<file path="src/rtl/mem_port_arbiter_if.sv">
// rtl/mem_port_arbiter_if.sv - request/grant bundle between requesters and the memory port arbiter
interface mem_port_arbiter_if;
    logic [3:0] req;
    logic       done;
    logic [3:0] gnt;
    logic [1:0] sel;
    logic       busy;
    logic       timeout;

    modport master (
        output req,
        output done,
        input  gnt,
        input  sel,
        input  busy,
        input  timeout
    );

    modport slave (
        input  req,
        input  done,
        output gnt,
        output sel,
        output busy,
        output timeout
    );
endinterface

</file>
<file path="src/rtl/mem_port_arbiter.sv">
// rtl/mem_port_arbiter.sv - round-robin four-way memory port arbiter with hold limit and turnaround gap
module mem_port_arbiter #(
    parameter int MAX_HOLD = 16,
    parameter int CNT_W    = 8
) (
    input  logic               clk,
    input  logic               rst,
    mem_port_arbiter_if.slave  bus
);

    typedef enum logic {IDLE, GRANT} state_t;

    state_t             state, state_nxt;
    logic [3:0]         gnt_q, gnt_nxt;
    logic [1:0]         sel_q, sel_nxt;
    logic [1:0]         ptr_q, ptr_nxt;
    logic [CNT_W-1:0]   hold_q, hold_nxt;
    logic               timeout_q, timeout_nxt;

    logic [1:0]         winner;
    logic [1:0]         scan_idx;
    logic               found;
    logic               owner_req;
    logic               at_limit;
    logic               release_now;

    // Release is evaluated only in GRANT; done outside GRANT is never looked at.
    assign owner_req   = bus.req[sel_q];
    assign at_limit    = (hold_q == CNT_W'(MAX_HOLD - 1));
    assign release_now = bus.done || !owner_req || at_limit;

    // Round-robin scan starting at ptr; first requesting index wins.
    always_comb begin
        winner   = ptr_q;
        scan_idx = ptr_q;
        found    = 1'b0;
        for (int k = 0; k < 4; k++) begin
            scan_idx = ptr_q + 2'(k);
            if (!found && bus.req[scan_idx]) begin
                winner = scan_idx;
                found  = 1'b1;
            end
        end
    end

    // State register plus the registered outputs and bookkeeping.
    always_ff @(posedge clk) begin
        if (rst) begin
            state     <= IDLE;
            gnt_q     <= 4'b0000;
            sel_q     <= 2'd0;
            ptr_q     <= 2'd0;
            hold_q    <= '0;
            timeout_q <= 1'b0;
        end else begin
            state     <= state_nxt;
            gnt_q     <= gnt_nxt;
            sel_q     <= sel_nxt;
            ptr_q     <= ptr_nxt;
            hold_q    <= hold_nxt;
            timeout_q <= timeout_nxt;
        end
    end

    // Next-state: arbitrate from IDLE, fall back to IDLE on any release cause.
    always_comb begin
        state_nxt = state;
        case (state)
            IDLE:    if (found)       state_nxt = GRANT;
            GRANT:   if (release_now) state_nxt = IDLE;
            default:                  state_nxt = IDLE;
        endcase
    end

    // Register next values; IDLE always drives gnt low so every grant is followed by a gap cycle.
    always_comb begin
        gnt_nxt     = gnt_q;
        sel_nxt     = sel_q;
        ptr_nxt     = ptr_q;
        hold_nxt    = hold_q;
        timeout_nxt = 1'b0;
        case (state)
            IDLE: begin
                gnt_nxt = 4'b0000;
                if (found) begin
                    gnt_nxt  = 4'b0001 << winner;
                    sel_nxt  = winner;
                    hold_nxt = '0;
                end
            end
            GRANT: begin
                if (release_now) begin
                    gnt_nxt     = 4'b0000;
                    ptr_nxt     = sel_q + 2'd1;
                    hold_nxt    = '0;
                    timeout_nxt = at_limit && !bus.done && owner_req;
                end else begin
                    hold_nxt = hold_q + 1'b1;
                end
            end
            default: begin
                gnt_nxt = 4'b0000;
            end
        endcase
    end

    assign bus.gnt     = gnt_q;
    assign bus.sel     = sel_q;
    assign bus.busy    = (state == GRANT);
    assign bus.timeout = timeout_q;

endmodule

</file>
<file path="src/flat_wrapper.sv">
// flat-port wrapper written by rule: the top's interface ports become plain ports
module mem_port_arbiter_flat 
#(
    parameter int MAX_HOLD = 16,
    parameter int CNT_W    = 8
)
  (clk, rst, bus_req, bus_done, bus_gnt, bus_sel, bus_busy, bus_timeout);
  mem_port_arbiter_if bus_i ();
  input  logic clk;
  input  logic rst;
  input wire logic [$bits(bus_i.req)-1:0] bus_req;
  input wire logic [$bits(bus_i.done)-1:0] bus_done;
  output wire logic [$bits(bus_i.gnt)-1:0] bus_gnt;
  output wire logic [$bits(bus_i.sel)-1:0] bus_sel;
  output wire logic [$bits(bus_i.busy)-1:0] bus_busy;
  output wire logic [$bits(bus_i.timeout)-1:0] bus_timeout;
  assign bus_i.req = bus_req;
  assign bus_i.done = bus_done;
  assign bus_gnt = bus_i.gnt;
  assign bus_sel = bus_i.sel;
  assign bus_busy = bus_i.busy;
  assign bus_timeout = bus_i.timeout;
  mem_port_arbiter #(.MAX_HOLD(MAX_HOLD), .CNT_W(CNT_W)) u_core (.clk(clk), .rst(rst), .bus(bus_i));
endmodule
</file>
<file path="config.mk">
export PLATFORM = asap7
export DESIGN_NAME = mem_port_arbiter_flat
export DESIGN_NICKNAME = d
export VERILOG_FILES = /design/src/rtl/mem_port_arbiter_if.sv /design/src/rtl/mem_port_arbiter.sv /design/src/flat_wrapper.sv
export SDC_FILE = /design/constraint.sdc
export NUM_CORES = 1
export LEC_CHECK = 0
export BUFFER_PORTS_ARGS = -buffer_cell BUFx2_ASAP7_75t_R
export CAP_MARGIN = 10
export CORE_UTILIZATION = 59
export CORNER = BC
export CTS_BUF_LIST = BUFx2_ASAP7_75t_R BUFx4_ASAP7_75t_R BUFx8_ASAP7_75t_R
export DETAILED_ROUTE_END_ITERATION = 7
export GPL_TIMING_DRIVEN = 0
export PLACE_DENSITY = 0.93
export REMOVE_ABC_BUFFERS = 1
export SLEW_MARGIN = 10
export SYNTH_ARGS = -nofsm -noshare
export SYNTH_HDL_FRONTEND = slang
export SYNTH_SLANG_ARGS = --single-unit
</file>
<file path="constraint.sdc">
# times in ps, capacitances in fF
create_clock -name clk -period 245 [get_ports clk]
set_clock_uncertainty 20 [all_clocks]
set_input_delay 49 -clock clk [delete_from_list [all_inputs] [get_ports clk]]
set_output_delay 49 -clock clk [all_outputs]
set_load 3 [all_outputs]
</file>
Word level (Yosys, flattened, before mapping). Cells that the tools add are included.

Register bits after elaboration: 18. Word-level logic and storage cells: 63.

Add/subtract/negate cells: 5. Magnitude comparators: 5. Equality and inequality tests: 3. Shifts and indexed selects: 1. Mux-type cells: 26. Bitwise gates (word level): 2. Reductions and logical operators: 15.

Operator list (number): 2-to-1 mux 8 bit (2); one-hot mux 8 bit (2 select lines) (1); less-than comparator 2 x 3 -> 1 bit (second input constant) (5); 2-to-1 mux 1 bit (11); binary-select mux 1 bit (select 2 bit) (5); adder 8 x 1 -> 8 bit (second input constant) (1); equality test 8 x 4 -> 1 bit (second input constant) (1); 2-to-1 mux 4 bit (2); one-hot mux 4 bit (2 select lines) (1); 2-to-1 mux 2 bit (3); logical AND 1 bit (5); logical NOT 1 bit (5); adder 2 x 1 -> 2 bit (second input constant) (2); adder 2 bit (second input constant) (2); AND reduction 2 bit (2); << shifter 1 x 2 -> 4 bit (first input constant) (1); OR reduction 3 bit (1); logical OR 1 bit (2); inequality test 2 x 1 -> 1 bit (second input constant) (1); inequality test 2 bit (second input constant) (1); inverter 1 bit (2); one-hot mux 1 bit (2 select lines) (1).

Depth between registers and ports, before layout. Gate-level depths: netlist of the first run.

Word-level depth: 15. Depth in mapped cells: 6. Depth with buffers taken out: 5.

Least setup slack after synthesis of the first run. No wires, ideal clock.

Path type: input to register. Start: in bus_req[1]. End: reg u_core.hold_q[7]. Data arrival time: 169.6 ps. Path slack: 40.3 ps. Stages: 6. Path buffers: 1. Cell sequence: BUFx6f -> OR4x2 -> NOR2x1 -> OR5x1 -> XOR2x1 -> AND2x2.

Cells in the longest elaborated chain, start to end: 13.

RTL lines: from (decl) (line flat_wrapper.sv:11) `input wire logic [$bits(bus_i.req)-1:0] bus_req;`; binary-select mux 1 bit (select 2 bit) (line mem_port_arbiter.sv:39) `if (!found && bus.req[scan_idx]) begin`; 2-to-1 mux 1 bit (not written as such) (line mem_port_arbiter.sv:39); 2-to-1 mux 1 bit (line mem_port_arbiter.sv:39); logical NOT 1 bit (line mem_port_arbiter.sv:39); logical AND 1 bit (line mem_port_arbiter.sv:39); 2-to-1 mux 1 bit (line mem_port_arbiter.sv:39); logical NOT 1 bit (line mem_port_arbiter.sv:39); logical AND 1 bit (line mem_port_arbiter.sv:39); 2-to-1 mux 1 bit (line mem_port_arbiter.sv:39); logical NOT 1 bit (line mem_port_arbiter.sv:39); logical AND 1 bit (line mem_port_arbiter.sv:39); 2-to-1 mux 1 bit (line mem_port_arbiter.sv:39); inequality test 2 x 1 -> 1 bit (no line); to (signal assigned) (line mem_port_arbiter.sv:60) `hold_q <= hold_nxt;`; to (decl) (line mem_port_arbiter.sv:17) `logic [CNT_W-1:0] hold_q, hold_nxt;`.

Parallel ways exist; a longest one is shown, timed or not. The select of a mux whose other input is x is not followed. A chain may end at the register's enable or synchronous reset.

Worst setup path in the final report of the first run.
Start: reg u_core.state, in the netlist u_core.bus.busy. End: out bus_busy.

RTL lines: from (decl) (line mem_port_arbiter.sv:13) `state_t state, state_nxt;`; from (signal assigned) (line mem_port_arbiter.sv:56) `state <= state_nxt;`; to (decl) (line flat_wrapper.sv:15) `output wire logic [$bits(bus_i.busy)-1:0] bus_busy;`.

No word-level cell between the ends.

==> results.ini, run 1 <==
[routing]
wl_per_cell_um = 1.535
wl_um = 261
m3_wirelength_um = 129
num_vias = 1120
via_per_inst = 6.588
ant_nets = 0
wl_m4_um = 22
firstDrtPassIters = 2
initialDrtViolationCount = 39
wl_m2_um = 99
drc = 0

[min_path]
hold_path.class = in -> reg

[synthesis]
async_flop_share_pct = 0
yosysUniqueCellTypes = 34
ys_seq_area_share_pct = 33.64
yosys_most_used_dff = DFFHQNx1
ys_warn_count = 1
syn_area_sq_um = 15.60
synthSimpleGateAreaFrac_pct = 30.00
synth_compound_area_share_pct = 23.83
synth_fa_ha_area_share_pct = 0
avgSynthCellArea_sq_um = 0.1300
ys_seq_elements = 18
synth_comb_area_leader = simple AND/OR/NAND/NOR gates
synth_cells = 120
synth-xor-area-share_pct = 5.234

[grt]
use_m4_pct = 1.985
busiest_layer = M2
grt_max_degree = 11
track_usage_pct = 6.781
grt_overflow = 0
grt.m2_usage_pct = 14.65
use_m3_pct = 14.28
grt_pass1_vias = 1110
grt_pass1_wl_um = 451

[timing]
max_freq_ghz = 4.802
rsz0062_at_grt = no
drv_slew = 0
slew-limit-headroom_pct = 78.29
finalHoldViolCount = 0
tightest_slew_ps = 69.46
fin_crit_sh_pct = 85.00
holdWs_ps = 9.480
setup_viol = 0
post-route-min-period_ps = 208.3
setup_tns_ps = 0

[final_layout]
seqCellArea_sq_um = 5.249
num_antenna_cells = 0
layout_common_cells = DFFHQNx1 (18), BUFx2 (17), INVx1 (14)
n_fill_cell = 134
multi_input_area_sq_um = 9.215
finish.utilization_pct = 71.69
drive_gt1_share_pct = 39.55
fin_nets = 142
final_common_cell = DFFHQNx1
final_cell_count_no_fill = 170
syn_to_final_growth_pct = 13.36

[floorplan]
dieArea_sq_um = 51.01
initial_core_util_pct = 63.24
coreArea_sq_um = 24.67
rows = 18
ios = 15
die_height_um = 7.142
fp.dieW_um = 7.142

[cts]
clkTransAtPathRegs_ps = 24
tritoncts = done
cts_resized = 0
hold_buffers = 0
cts_buffers = 3
cts_buffer_depth = 2
cts_root_buffer = BUFx2
postCtsSetupBuffers = 0
htreeDepth = 1
cts.sink_count = 18
clock_latency_ps = 34

[critical_path]
cpPeakStageDelay_ps = 68
reg2reg_slack_ps = 38
worstPathRequired_ps = 176
path_max_fanout = 10
path_class = reg -> out
crit_family = flip-flops
cp_slowest_cell = DFFHQNx1
startpoint_type = flip-flop
end_kind = output pin
path_buf_inv = 2
cp.arrival_ps = 139
path_cells = INVx4, BUFx2

[power_and_ir_drop]
irDropWorstVdd_uv = 8166
power.leakage_nw = 10.03
p_per_area_nw_per_um2 = 14890

[run_status]
status = completed

[placed_design]
dpl.hpwl_um = 204.2
io_buffers = 14
place_congestion = 0.4657
placedCellCount = 166

[run]
max-cap-violations = 0

==> report_power, final <==
part	internal, mW	total (mW)	switching [mW]	leakage (nW)
clock network	0.0349	0.0706	0.0357	0.283
registers	0.119	0.129	0.00966	2.94
logic	0.0321	0.0639	0.0318	6.81
total	0.186	0.263	0.0771	10.0
==> cell families after synthesis <==
logic type / count (synthesis)
compound gates: 31
xor+xnor: 5
buf+inv: 20
flops: 18
simple gates: 46
==> worst reg2reg max path, stage by stage, from the launching register on <==
cell,delay [ps]
DFFHQNx1,58
NAND3x2,21
NOR3x2,22
OR4x2,42
OAI22x1,17
AND3x1,22
==> metrics by stage <==
stage          setup WS (ps)  power, mW  cell area (sq um)
2_1_floorplan          44.63     0.1823              15.22
3_3_place_gp           25.72     0.1956              17.29
3_5_place_dp           24.04     0.1968              17.29
4_1_cts                37.84     0.2635              17.69
5_1_grt                31.65     0.2703              17.69
6_report               36.74     0.2634              17.69
==> routing by layer <==
| metal | vias to the layer above | part of all wire (%) |
|---|---|---|
| M1 | 444 | - |
| M2 | 598 | 38 |
| M3 | 66 | 49 |
| M4 | 12 | 8.4 |
| M5 | 0 | 3.8 |
| M6 | 0 | 0 |
| M7 | - | 0 |
==> final timing paths <==
check / from / end / cells after the start
worst max-delay path: u_core.bus.busy / bus_busy / 2
worst min-delay path: rst / u_core.bus.gnt[3] / 2
worst min register to register: u_core.bus.gnt[3] / u_core.bus.gnt[3] / 2
worst max register to register: u_core.hold_q[5] / u_core.hold_q[6] / 5
==> state kept, by name, summed over array words and instances (netlist names) <==
register and cells:
u_core.bus.busy 1, u_core.bus.gnt 4, u_core.bus.sel 2, u_core.bus.timeout 1
u_core.hold_q 8, u_core.ptr_q 2
==> synthesized netlist by cell type, types with 3 or more instances <==
library cell  instances  area, sq um
DFFHQNx1             18        5.249
INVx1                14       0.6124
NOR2x1               10       0.8748
OR3x1                 8       0.6998
NAND2x1               7       0.6124
OA211x2               6       0.6998
AND2x2                5       0.4374
AO21x1                5       0.4374
OA22x2                4       0.5832
OR2x2                 4       0.3499
OR4x2                 4       0.4666
AO22x1                3       0.3937
AOI21x1               3       0.3499
OA21x2                3       0.3062
==> layout make-up <==
class / count / area share (%)
well taps: 36 / 5.936
multi-input cells: 82 / 52.10
repair buffers: 14 / 5.771
inverters: 16 / 4.287
clock buffers: 4 / 2.226
flip-flops and latches: 18 / 29.68
Power figures use the tool's default switching activity.
==> run 2: changes to the inputs <==
--- a/config.mk
+++ b/config.mk
@@ -7,12 +7,12 @@
 export LEC_CHECK = 0
 export BUFFER_PORTS_ARGS = -buffer_cell BUFx2_ASAP7_75t_R
 export CAP_MARGIN = 10
-export CORE_UTILIZATION = 59
+export CORE_UTILIZATION = 45
 export CORNER = BC
 export CTS_BUF_LIST = BUFx2_ASAP7_75t_R BUFx4_ASAP7_75t_R BUFx8_ASAP7_75t_R
 export DETAILED_ROUTE_END_ITERATION = 7
 export GPL_TIMING_DRIVEN = 0
-export PLACE_DENSITY = 0.93
+export PLACE_DENSITY = 0.77
 export REMOVE_ABC_BUFFERS = 1
 export SLEW_MARGIN = 10
 export SYNTH_ARGS = -nofsm -noshare
==> run 2 against run 1 <==
Effect of this change: die area rose by 22%; clock power rose by 1%; register-to-register slack barely moved; non-clock buffer count did not move; first-iteration DRC count rose by 2.6%; clock-buffer cell count did not move; hold slack got worse by 0.46 ps; routed wire length fell by 3.8%; maximum frequency rose by 0.27%; critical path type is now reg -> reg; largest cell class unchanged.
==> results.ini, run 2 (same netlist as run 1, synthesis figures left out) <==
[run_status]
status = completed

[grt]
use_m3_pct = 11.44
grt.m2_usage_pct = 11.82
grt_pass1_vias = 1064
busiest_layer = M2
grt_pass1_wl_um = 432
track_usage_pct = 5.481
grt_overflow = 0
use_m4_pct = 1.736
grt_max_degree = 11

[run]
max-cap-violations = 0

[min_path]
hold_path.class = in -> reg
hold_end = u_core.bus.gnt[1]
worstHoldPathCells = 2
hp-start = rst

[timing]
tightest_slew_ps = 65.62
setup_viol = 0
slew-limit-headroom_pct = 79.50
drv_slew = 0
max_freq_ghz = 4.815
post-route-min-period_ps = 207.7
setup_tns_ps = 0
fin_crit_sh_pct = 84.77
rsz0062_at_grt = no
finalHoldViolCount = 0

[placed_design]
placedCellCount = 172
dpl.hpwl_um = 197.4
dpl-instance-area_sq_um = 17.47
place_congestion = 0.4667
io_buffers = 14

[floorplan]
dieArea_sq_um = 62.20
initial_core_util_pct = 47.18
coreArea_sq_um = 33.07
rows = 21
ios = 15
fp.dieW_um = 7.887
die_height_um = 7.887

[power_and_ir_drop]
p_per_area_nw_per_um2 = 14770
finalPower_mw = 0.2637
power.leakage_nw = 10.03
irDropWorstVdd_uv = 8342

[cts]
cts_buffer_depth = 2
tritoncts = done
postCtsSetupBuffers = 0
cts_root_buffer = BUFx2
clkTransAtPathRegs_ps = 24
htreeDepth = 1
cts_resized = 0
cts.sink_count = 18
cts_buffers = 3
clock_latency_ps = 33
hold_buffers = 0

[routing]
initialDrtViolationCount = 40
wl_um = 251
firstDrtPassIters = 3
num_vias = 1080
drc = 0
wl_per_cell_um = 1.426
via_per_inst = 6.136
ant_nets = 0

[critical_path]
cp.arrival_ps = 214
rr_startpoint = u_core.hold_q[5]
reg2reg_slack_ps = 37
path_class = reg -> reg
end_kind = flip-flop
worstPathRequired_ps = 251
path_max_fanout = 6
regToRegEndpoint = u_core.hold_q[4]
startpoint_type = flip-flop
reg2reg_depth = 5

[final_layout]
largest_reg_flops = 8
fin_nets = 142
largest-register = u_core.hold_q
final_cell_count_no_fill = 176
design_area_sq_um = 17.86
n_fill_cell = 184
syn_to_final_growth_pct = 14.48
layout_common_cells = DFFHQNx1 (18), BUFx2 (17), INVx1 (14)
drive_gt1_share_pct = 39.55
final_common_cell = DFFHQNx1
num_antenna_cells = 0

[run 2: worst max-delay path, stage by stage (launching register included)]
cell,delay (ps)
DFFHQNx1,58
NAND3x2,20
NOR3x2,22
OR4x2,41
OAI22x1,17
AO32x1,21
[run 2: worst max path at each step]
stage / startpoint / to / slack, ps / cells past startpoint
2_1_floorplan: u_core.hold_q[5] / u_core.ptr_q[0] / 45 / 5
3_3_place_gp: bus_req[1] / u_core.hold_q[7] / 25 / 6
3_5_place_dp: bus_req[1] / u_core.hold_q[7] / 24 / 6
4_1_cts: u_core.hold_q[5] / u_core.hold_q[4] / 37 / 5
5_1_grt: u_core.hold_q[5] / u_core.hold_q[4] / 30 / 5
6_report: u_core.hold_q[5] / u_core.hold_q[4] / 37 / 5
[run 2: layer usage]
| metal | share of wire, % | routed length (um) |
|---|---|---|
| M2 | 41 | 103 |
| M7 | 0 | 0 |
| M6 | 0 | 0 |
| M3 | 49 | 123 |
| M4 | 6.8 | 17 |
| M5 | 2.4 | 6 |
[run 2: area by class of cell]
class                      count  area (sq um)  share of cell area, %
multi-input combinational     82         9.215                  51.59
sequential                    18         5.249                  29.39
tap                           42         1.225                  6.857
timing repair buffer          14         1.021                  5.714
inverter                      16        0.7582                  4.245
clock buffer                   4        0.3937                  2.204
[run 2: report_power, final]
part / switching, mW / leakage (nW) / internal [mW]
logic: 0.0314 / 6.81 / 0.0321
registers: 0.00949 / 2.94 / 0.119
clock network: 0.0366 / 0.283 / 0.0350
total: 0.0775 / 10.0 / 0.186
[run 2: through the flow]
step	utilization [%]	hold WS, ps	setup WS [ps]
finish	54.01	9.022	37.30
global route	54.01	9.254	30.35
global placement	52.82	24.82	25.09
floorplan	-	23.35	44.63
detailed placement	52.82	25.19	23.58
CTS	54.01	8.820	37.02
==> run 3: changes to the inputs <==
--- a/config.mk
+++ b/config.mk
@@ -12,7 +12,7 @@
 export CTS_BUF_LIST = BUFx2_ASAP7_75t_R BUFx4_ASAP7_75t_R BUFx8_ASAP7_75t_R
 export DETAILED_ROUTE_END_ITERATION = 7
 export GPL_TIMING_DRIVEN = 0
-export PLACE_DENSITY = 0.77
+export PLACE_DENSITY = 0.8
 export REMOVE_ABC_BUFFERS = 1
 export SLEW_MARGIN = 10
 export SYNTH_ARGS = -nofsm -noshare
==> constraint.sdc (replaced) <==
# times in ps, capacitances in fF
create_clock -name clk -period 170 [get_ports clk]
set_clock_uncertainty 20 [all_clocks]
set_input_delay 34 -clock clk [delete_from_list [all_inputs] [get_ports clk]]
set_output_delay 34 -clock clk [all_outputs]
set_load 3 [all_outputs]
==> run 3 against run 2 <==
Effect of this change: the flow now finishes with violations (setup timing); critical endpoint unchanged; non-clock buffer count increased by 16; sequential share of layout area fell by 1.8 points; final cell count increased by 9.1%.
==> results.ini, run 3 (same netlist as run 1, synthesis figures left out) <==
[run_status]
violations = setup timing
status = complete, but fails checks

[final_layout]
largest-register = u_core.hold_q
fin_nets = 158
num_antenna_cells = 0
final_common_cell = BUFx2
n_fill_cell = 181
drive_gt1_share_pct = 50.00
syn_to_final_growth_pct = 23.92
final_cell_count_no_fill = 192
design_area_sq_um = 19.33
largest_reg_flops = 8
layout_common_cells = BUFx2 (18), BUFx3 (15), INVx1 (14)

[floorplan]
coreArea_sq_um = 33.07
initial_core_util_pct = 47.18
ios = 15
dieArea_sq_um = 62.20
fp.dieW_um = 7.887
die_height_um = 7.887
rows = 21

[timing]
drv_slew = 0
rsz0062_at_grt = yes
slew-limit-headroom_pct = 83.70
tightest_slew_ps = 52.17
layout_setup_ws_ps = -25.21
post-route-min-period_ps = 195.2
setup_viol = 18
setup_tns_ps = -340.6
max_freq_ghz = 5.123
fin_crit_sh_pct = 114.8
finalHoldViolCount = 0

[routing]
wl_per_cell_um = 1.500
ant_nets = 0
firstDrtPassIters = 2
wl_um = 288
num_vias = 1170
drc = 0
initialDrtViolationCount = 19
via_per_inst = 6.094

[critical_path]
reg2reg_depth = 5
startpoint_type = flip-flop
reg2reg_slack_ps = -25
worstPathRequired_ps = 175
path_class = reg -> reg
regToRegEndpoint = u_core.hold_q[4]
cp_slowest_cell = DFFHQNx2
cp_num_cells = 5
path_max_fanout = 6
path_cells = NAND2x1, OA211x2, OR4x2, OAI22x1, AO32x1
cpPeakStageDelay_ps = 53
crit_family = compound AO/OA/AOI/OAI gates
rr_startpoint = u_core.bus.sel[1]
path_buf_inv = 0
end_kind = flip-flop
cp.arrival_ps = 200

[placed_design]
io_buffers = 14
placedCellCount = 172
dpl-instance-area_sq_um = 17.47
dpl.hpwl_um = 202.5
place_congestion = 0.4693

[min_path]
worstHoldPathCells = 3
hp-start = rst
hold_end = u_core.hold_q[0]
hold_path.class = in -> reg

[cts]
cts_root_buffer = BUFx2
clock_latency_ps = 34
clkTransAtPathRegs_ps = 24
htreeDepth = 1
tritoncts = done
cts_buffer_depth = 2
cts.sink_count = 18
cts_buffers = 3

[power_and_ir_drop]
power.leakage_nw = 12.02
irDropWorstVdd_uv = 11330
p_per_area_nw_per_um2 = 20340

[grt]
grt_pass1_vias = 1121
grt_pass1_wl_um = 474
track_usage_pct = 6.086
grt_max_degree = 11
grt_overflow = 0

[run]
max-cap-violations = 0

## run 3: cell types whose count changed in the layout (fill, tap and decap cells not counted), sizes merged
cell,previous run,this run
BUF,18,34
## run 3: layout make-up
cell class | instances | area, sq um | area share [%]
Clock buffer | 4 | 0.3937 | 2.036
Inverter | 16 | 0.7582 | 3.922
Multi-Input combinational cell | 82 | 9.215 | 47.66
Sequential cell | 18 | 5.336 | 27.60
Tap cell | 42 | 1.225 | 6.335
Timing Repair Buffer | 30 | 2.406 | 12.44
## run 3: metal layers
metal	wire length [um]	vias to the layer above	global-route usage, %
M4	18	9	2.014
M3	152	49	13.56
M6	0	0	0
M1	-	477	-
M2	109	635	11.89
M7	0	-	0
M5	8	0	2.017
## run 3: worst max-delay path by stage
stage                                 start               end  slack, ps
final                     u_core.bus.sel[1]  u_core.hold_q[4]        -25
after global routing      u_core.bus.sel[1]  u_core.hold_q[4]        -28
after CTS                  u_core.hold_q[6]  u_core.hold_q[4]        -23
after detailed placement   u_core.hold_q[5]  u_core.hold_q[6]        -40
after global placement     u_core.hold_q[5]  u_core.hold_q[3]        -39
after floorplan            u_core.hold_q[5]   u_core.ptr_q[0]        -30
## run 3: per-stage QoR
stage / hold slack (ps) / setup WS (ps) / util (%) / power [mW]
4_1_cts: 5.893 / -23.38 / 57.41 / 0.3914
2_1_floorplan: 8.734 / -30.37 / - / 0.2627
3_5_place_dp: 25.49 / -39.85 / 52.82 / 0.2837
3_3_place_gp: 24.75 / -38.83 / 52.82 / 0.2824
6_report: 6.423 / -25.21 / 58.47 / 0.3933
5_1_grt: 5.705 / -28.38 / 58.47 / 0.4034
## run 3: where the power goes
group / total, mW / switching [mW] / internal, mW
Combinational: 0.109 / 0.0524 / 0.0565
Clock: 0.101 / 0.0509 / 0.0503
Sequential: 0.183 / 0.0104 / 0.173
Total: 0.393 / 0.114 / 0.280
## run 3: worst reg2reg max path: stages, from the launching register on
cell and delay (ps):
DFFHQNx2 53, NAND2x1 8, OA211x2 26, OR4x2 39, OAI22x1 19, AO32x1 21
## run 3: what timing repair did
item / CTS / global route
resized for setup: 6 / 0
pin swaps: 13 / 11
hold buffers: 1 / 0
setup endpoints to repair: 19 / 20
setup buffers: 11 / 4
endpoints found under the hold margin: 4 / 0
